### config.mk
export PLATFORM = asap7
export DESIGN_NAME = tx_module_flat
export DESIGN_NICKNAME = d
export VERILOG_FILES = /design/src/rtl/tx_module_if.sv /design/src/rtl/tx_module.sv /design/src/flat_wrapper.sv
export SDC_FILE = /design/constraint.sdc
export NUM_CORES = 1
export LEC_CHECK = 0
export BUFFER_PORTS_ARGS = -buffer_cell BUFx4_ASAP7_75t_R
export CORE_MARGIN = 3
export CORE_UTILIZATION = 65
export CORNER = TC
export CTS_BUF_LIST = BUFx8_ASAP7_75t_R
export CTS_CLUSTER_SIZE = 40
export DETAILED_ROUTE_END_ITERATION = 6
export PLACE_DENSITY = 0.89
export SLEW_MARGIN = 0
export SYNTH_ARGS = -nofsm -noshare
export SYNTH_HDL_FRONTEND = slang
export SYNTH_SLANG_ARGS = --single-unit
export TNS_END_PERCENT = 50
### constraint.sdc
# times in ps, capacitances in fF
create_clock -name CLK -period 480 [get_ports CLK]
set_input_delay 0 -clock CLK [delete_from_list [all_inputs] [get_ports CLK]]
set_output_delay 0 -clock CLK [all_outputs]
set_load 1 [all_outputs]
### src/rtl/tx_module_if.sv
// tx_module_if: request/data inputs and serial line/status outputs of the UART transmitter.
interface tx_module_if;
    logic       TX_En_Sig;
    logic       Cmd_Mode;
    logic [7:0] TX_Data;
    logic [3:0] Set;
    logic [1:0] Type;
    logic       TX_Pin_Out;
    logic       TX_Busy;
    logic       TX_Done_Sig;
    modport master(output TX_En_Sig, Cmd_Mode, TX_Data, Set, Type, input TX_Pin_Out, TX_Busy, TX_Done_Sig);
    modport slave(input TX_En_Sig, Cmd_Mode, TX_Data, Set, Type, output TX_Pin_Out, TX_Busy, TX_Done_Sig);
endinterface

### src/rtl/tx_module.sv
// tx_module: 8N1 UART transmitter, raw byte or byte packed from Set/Type.
module tx_module #(
    parameter int BPS_DIV = 5208
) (
    input logic       CLK,
    input logic       RSTn,
    tx_module_if.slave tx
);
    typedef enum logic [1:0] {IDLE, START, DATA, STOP} state_t;
    localparam logic [12:0] LAST = 13'(BPS_DIV - 1);
    state_t      state;
    logic [12:0] baud_cnt;
    logic [2:0]  bit_idx;
    logic [7:0]  shift_reg;
    logic        pin, busy, done;
    logic [7:0]  pack_byte, sel_byte;
    logic        tick;
    assign pack_byte = {2'b00, tx.Set[0], tx.Set[1], tx.Set[2], tx.Set[3], tx.Type[0], tx.Type[1]};
    assign sel_byte  = tx.Cmd_Mode ? pack_byte : tx.TX_Data;
    assign tick      = baud_cnt == LAST;
    assign tx.TX_Pin_Out  = pin;
    assign tx.TX_Busy     = busy;
    assign tx.TX_Done_Sig = done;
    always_ff @(posedge CLK or negedge RSTn) begin
        if (!RSTn) begin
            state     <= IDLE;
            baud_cnt  <= '0;
            bit_idx   <= '0;
            shift_reg <= '0;
            pin       <= 1'b1;
            busy      <= 1'b0;
            done      <= 1'b0;
        end else begin
            done     <= 1'b0;
            baud_cnt <= (state == IDLE || tick) ? 13'd0 : baud_cnt + 13'd1;
            case (state)
                IDLE: begin
                    bit_idx <= '0;
                    if (tx.TX_En_Sig) begin
                        shift_reg <= sel_byte;
                        state     <= START;
                        pin       <= 1'b0;
                        busy      <= 1'b1;
                    end
                end
                START: if (tick) begin
                    state     <= DATA;
                    pin       <= shift_reg[0];
                    shift_reg <= {1'b0, shift_reg[7:1]};
                end
                DATA: if (tick) begin
                    bit_idx <= bit_idx + 3'd1;
                    if (bit_idx == 3'd7) begin
                        state <= STOP;
                        pin   <= 1'b1;
                    end else begin
                        pin       <= shift_reg[0];
                        shift_reg <= {1'b0, shift_reg[7:1]};
                    end
                end
                STOP: if (tick) begin
                    done <= 1'b1;
                    // a request on the closing edge chains the next start bit with no idle gap
                    if (tx.TX_En_Sig) begin
                        shift_reg <= sel_byte;
                        state     <= START;
                        pin       <= 1'b0;
                    end else begin
                        state <= IDLE;
                        busy  <= 1'b0;
                        pin   <= 1'b1;
                    end
                end
            endcase
        end
    end
endmodule

### src/flat_wrapper.sv
// flat-port wrapper written by rule: the top's interface ports become plain ports
module tx_module_flat 
#(
    parameter int BPS_DIV = 5208
)
  (CLK, RSTn, tx_TX_En_Sig, tx_Cmd_Mode, tx_TX_Data, tx_Set, tx_Type, tx_TX_Pin_Out, tx_TX_Busy, tx_TX_Done_Sig);
  tx_module_if tx_i ();
  input logic CLK;
  input logic RSTn;
  input wire logic [$bits(tx_i.TX_En_Sig)-1:0] tx_TX_En_Sig;
  input wire logic [$bits(tx_i.Cmd_Mode)-1:0] tx_Cmd_Mode;
  input wire logic [$bits(tx_i.TX_Data)-1:0] tx_TX_Data;
  input wire logic [$bits(tx_i.Set)-1:0] tx_Set;
  input wire logic [$bits(tx_i.Type)-1:0] tx_Type;
  output wire logic [$bits(tx_i.TX_Pin_Out)-1:0] tx_TX_Pin_Out;
  output wire logic [$bits(tx_i.TX_Busy)-1:0] tx_TX_Busy;
  output wire logic [$bits(tx_i.TX_Done_Sig)-1:0] tx_TX_Done_Sig;
  assign tx_i.TX_En_Sig = tx_TX_En_Sig;
  assign tx_i.Cmd_Mode = tx_Cmd_Mode;
  assign tx_i.TX_Data = tx_TX_Data;
  assign tx_i.Set = tx_Set;
  assign tx_i.Type = tx_Type;
  assign tx_TX_Pin_Out = tx_i.TX_Pin_Out;
  assign tx_TX_Busy = tx_i.TX_Busy;
  assign tx_TX_Done_Sig = tx_i.TX_Done_Sig;
  tx_module #(.BPS_DIV(BPS_DIV)) u_core (.CLK(CLK), .RSTn(RSTn), .tx(tx_i));
endmodule
Word level (Yosys, flattened, before mapping)
Index checks and enable logic that the tools add are counted.

Output and inout bits: 3. Bits in registers: 29. Bits of input ports: 18. Word-level logic and storage cells: 60.

Reduce and logical (&&, ||, !) cells: 9. Eq/ne operators: 12. $add $sub $neg: 2. Mux-type cells: 30.

Operators by type and width (count): 8-bit 2-to-1 mux (6); 8-bit case mux with 4 select lines (1); 13-bit by 1-bit adder with 13-bit output (second input constant) (1); 13-bit == test (second input constant) (1); 13-bit 2-to-1 mux (1); 1-bit 2-to-1 mux (12); 4-bit AND reduction (3); 2-bit 2-to-1 mux (5); 2-bit by 1-bit inequality test with 1-bit output (second input constant) (4); 2-bit case mux with 4 select lines (1); 2-bit inequality test (second input constant) (3); 3-bit case mux with 2 select lines (1); 5-bit AND reduction (1); 2-bit == test (second input constant) (2); 1-bit case mux with 4 select lines (1); 2-bit nonzero test (2); 3-bit by 1-bit adder with 3-bit output (second input constant) (1); 3-bit == test (second input constant) (1); 3-bit 2-to-1 mux (1); 2-bit by 1-bit == test with 1-bit output (second input constant) (1); 2-bit logical NOT (1); 1-bit case mux with 2 select lines (1); 2-bit AND reduction (1); 1-bit logical OR (1).

Depth between registers and ports, before layout
Word-level depth: 4. Gate-level depth with buffers: 7. Mapped depth without buffers: 5.

Worst setup path after synthesis
No wires, ideal clock.

Kind: register -> register. Start point: register u_core.baud_cnt[0]. End point: register u_core.baud_cnt[12]. Buffers on the path: 0. Path slack: 169.8 ps. Stages on the path, launching flop included: 6. Arrival: 291.7 ps. Setup time: 18.5 ps. Cells stage by stage: DFFASRHQNx1 -> OR5x1 -> OR4x1 -> OR5x1 -> XNOR2x1 -> AND2x4.

Longest elaborated chain between the ends: 3. Elaborated cells on any way between the ends: 4. Those cells by class: 1 x add/sub; 1 x eq/ne; 1 x mux; 1 x reduce/logical.

RTL lines: from (decl) (line tx_module.sv:12) `logic [12:0] baud_cnt;`; from (signal assigned) (line tx_module.sv:35) `baud_cnt <= (state == IDLE || tick) ? 13'd0 : baud_cnt + 13'd1;`; parallel branches: the longest is 2 deep, another holds 13-bit by 1-bit adder with 13-bit output; 13-bit 2-to-1 mux (*) (line tx_module.sv:35).

Mark *: on every way between the ends. A chain may end at the register's enable or synchronous reset.

Worst setup path in the final report
Start point: register u_core.state[0]. End point: register u_core.shift_reg[7].

Longest elaborated chain between the ends: 3. Elaborated cells on any way between the ends: 10. Those cells by class: 7 x eq/ne; 1 x mux; 2 x reduce/logical.

RTL lines: from (decl) (line tx_module.sv:11) `state_t state;`; from (signal assigned) (line tx_module.sv:26) `state <= IDLE;`; from (signal assigned) (line tx_module.sv:41) `state <= START;`; from (signal assigned) (line tx_module.sv:47) `state <= DATA;`; 2-bit == test / 2-bit by 1-bit == test with 1-bit output (equally long branches) (line tx_module.sv:36) `case (state)`; 2-bit inequality test (no line) / 2-bit by 1-bit inequality test with 1-bit output (equally long branches); 4-bit AND reduction (no line); to (signal assigned) (line tx_module.sv:40) `shift_reg <= sel_byte;`; to (signal assigned) (line tx_module.sv:49) `shift_reg <= {1'b0, shift_reg[7:1]};`; to (signal assigned) (line tx_module.sv:58) `shift_reg <= {1'b0, shift_reg[7:1]};`; to (decl) (line tx_module.sv:14) `logic [7:0] shift_reg;`.

Parallel ways exist; a longest one is shown, timed or not.

==> flow_metrics.env <==
export IMPL_finalCritPeriodShare=0.762
export IMPL_synth_warnings=1
export IMPL_drtIter0Drc=50
export IMPL_reg2regPathDepth=5
export IMPL_p_leak_uw=0.0203
export IMPL_path_cells="INVx1, OR4x1, AO21x1, NAND2x1, AO22x1"
export IMPL_reg2reg_from="u_core.state[0]"
export IMPL_root_buffer="BUFx8"
export IMPL_cts_sinks=29
export IMPL_die_w_um=12.0
export IMPL_ff2ff_setup_slack_ps=114
export IMPL_crit_type="reg -> reg"
export IMPL_ir_drop_uv=2290
export IMPL_clock_path_buffers=2
export IMPL_yosysUniqueCellTypes=30
export IMPL_critical_path_max_stage_delay_ps=102
export IMPL_cts_buffers=5
export IMPL_syn_inst=164
export IMPL_combPwrFrac=0.268
export IMPL_num_rows=21
export IMPL_core_area_um2=34.0
export IMPL_p_clk_frac=0.308
export IMPL_power_total_uw=225
export IMPL_drive_gt1_frac=0.257
export IMPL_design_area_um2=29.1
export IMPL_clk_pin_slew_ps=14
export IMPL_place_area_um2=27.7
export IMPL_start_util=0.694
export IMPL_critPathTopFamily="simple AND/OR/NAND/NOR gates"
export IMPL_min_path_cells=3
export IMPL_powerDensity_nw_per_um2=7730
export IMPL_synth_avg_cell_area_um2=0.144
export IMPL_hp_class="in -> reg"
export IMPL_postRouteAntennaNets=0
export IMPL_dr_wl_m4_um=49
export IMPL_final_setup_viol_count=0
export IMPL_grt_pass1_vias=1640
export IMPL_yosysSeqAreaShare=0.466
export IMPL_grt_usage=0.0409
export IMPL_syn_to_final_growth_pct=23.4
export IMPL_cts_hold_buf=3
export IMPL_cp_start_kind="register"
export IMPL_ctsResizeCount=0
export IMPL_stdcell_count=260
export IMPL_largest_reg_flops=13
export IMPL_hold_violations=0
export IMPL_io_pin_count=21
export IMPL_p_sw_frac=0.307
export IMPL_viasPerCell=6.81
export IMPL_route_m3_wl_um=237
export IMPL_postCtsSetupBuffers=0
export IMPL_critPathBufInv=1
export IMPL_place_congestion=0.517
export IMPL_clk_latency_ps=46
export IMPL_die_y_um=12.0
export IMPL_cp_max_fo=12
export IMPL_tns_ps=0
export IMPL_whs_endpoint="u_core.tx.TX_Busy"
export IMPL_grt_max_degree=30
export IMPL_dieArea_um2=145
export IMPL_worst_slew_pin_slew_ps=128
export IMPL_skew_ps=2.04
export IMPL_setup_ws_ps=114
export IMPL_dp_cells=249
export IMPL_cts_tree="done"
export IMPL_cap_violations=0
export IMPL_clock_fmax_mhz=2730
export IMPL_crit_path_end_kind="register"
export IMPL_dr_total_vias=1770
export IMPL_netlist_area_um2=23.6
export IMPL_hp_start="tx_TX_En_Sig"
export IMPL_crit_start="u_core.state[0]"
export IMPL_hpwl_um=351
export IMPL_run_status="finished, final reports clean"
export IMPL_slew_limit_headroom=0.599
export IMPL_period_needed_ps=366
export IMPL_wl_m2_um=164
export IMPL_slew_viol_final=0
export IMPL_p_seq_frac=0.423
export IMPL_dp_slack_ps=121
export IMPL_p_int_uw=156
export IMPL_switching_power_uw=69.1
export IMPL_drtPass1Iterations=2
export IMPL_portBuffers=20
export IMPL_synth_seq_cells=29
export IMPL_layout_nets=235
export IMPL_wl_um=475
export IMPL_cp_arrival_ps=394
export IMPL_h_tree_depth=2
export IMPL_drc=0
export IMPL_wl_per_cell_um=1.83
export IMPL_gr_total_overflow=0
export IMPL_grt_pass1_wl_um=792
export IMPL_crit_slowest_cell="DFFASRHQNx1"
export IMPL_antennaDiodeCount=0
export IMPL_critPathRequiredTime_ps=508
export IMPL_rsz0062_at_grt="false"
export IMPL_r2r_end="u_core.shift_reg[7]"
how the worst max path moves through the flow:
stage	to	cells past startpoint
CTS	u_core.shift_reg[7]	5
floorplan	u_core.baud_cnt[12]	5
global placement	u_core.shift_reg[7]	5
global route	u_core.shift_reg[7]	5
detailed placement	u_core.shift_reg[7]	5
finish	u_core.shift_reg[7]	5
cell type report:
cell class | count | area, µm²
multi-input cells | 107 | 11.2
flip-flops and latches | 29 | 11.0
fillers | 145 | 4.90
repair buffers | 23 | 2.26
tie cells | 29 | 1.27
well taps | 42 | 1.22
clock buffers | 6 | 1.05
inverters | 22 | 0.962
clock inverters | 2 | 0.117
per-layer routing:
| metal | share of wire | global-route usage | vias up |
|---|---|---|---|
| M1 | - | - | 646 |
| M2 | 0.35 | 0.0877 | 974 |
| M3 | 0.50 | 0.0812 | 129 |
| M4 | 0.10 | 0.0127 | 21 |
| M5 | 0.048 | 0.0170 | 0 |
| M6 | 0 | 0 | 0 |
| M7 | 0 | 0 | - |
stage by stage:
stage | hold WS, ps | util
5_1_grt | 0.762 | 0.856
3_5_place_dp | 15.8 | 0.815
3_3_place_gp | 15.6 | 0.815
2_1_floorplan | -26.7 | -
4_1_cts | 0.161 | 0.856
6_report | 0.480 | 0.856
power by group through the flow:
stage	sequential, µW	clock, µW	combinational, µW
finish	95.2	69.3	60.4
CTS	95.1	69.5	60.3
global route	96.3	72.4	63.3
detailed placement	96.2	0	59.3
floorplan	93.2	0	48.7
global placement	95.4	0	58.4
tightest hold or removal path, delay by kind of cell:
kind	cells	cell delay, ps
buffers and inverters	1	24
AOI/OAI and AO/OA	2	37
cells in the mapped netlist, drive strengths merged:
| library cell | n | share of area |
|---|---|---|
| OA211 | 10 | 0.049 |
| AND3 | 16 | 0.059 |
| AO21 | 14 | 0.052 |
| OR2 | 3 | 0.011 |
| OA21 | 3 | 0.013 |
| NAND2 | 16 | 0.059 |
| AO31 | 1 | 0.0099 |
| DFFASRHQN | 29 | 0.47 |
| AO221 | 2 | 0.012 |
| OR5 | 2 | 0.0099 |
| BUF | 5 | 0.015 |
| AOI22 | 1 | 0.0062 |
| OAI22 | 1 | 0.0062 |
| AO22 | 1 | 0.0056 |
| AND4 | 2 | 0.0087 |
| AOI21 | 1 | 0.0049 |
| NOR2 | 1 | 0.0037 |
| TIEHI | 1 | 0.0019 |
| OR4 | 3 | 0.013 |
| OR3 | 6 | 0.022 |
| AND5 | 2 | 0.0099 |
| OAI21 | 10 | 0.049 |
| INV | 22 | 0.041 |
| NOR3 | 1 | 0.0068 |
| XNOR2 | 2 | 0.014 |
| AND2 | 5 | 0.021 |
| XOR2 | 3 | 0.020 |
| NAND3 | 1 | 0.0068 |
cell usage in the layout (no fill, tap or decap), drive strengths merged, types with 2 or more instances in the layout:
cell type,instances
AND2,5
AND3,16
AND4,2
AND5,2
AO21,14
AO221,2
BUF,29
DFFASRHQN,29
INV,24
NAND2,16
OA21,3
OA211,10
OAI21,10
OR2,3
OR3,6
OR4,3
OR5,2
TIEHI,29
XNOR2,2
XOR2,3
logic make-up after synthesis:
group | synth area share
AO/OA/AOI/OAI | 0.209
XOR/XNOR | 0.0346
buffers and inverters | 0.0563
flip-flops | 0.466
other | 0.00186
AND/OR/NAND/NOR | 0.232
Power figures use the tool's default switching activity.
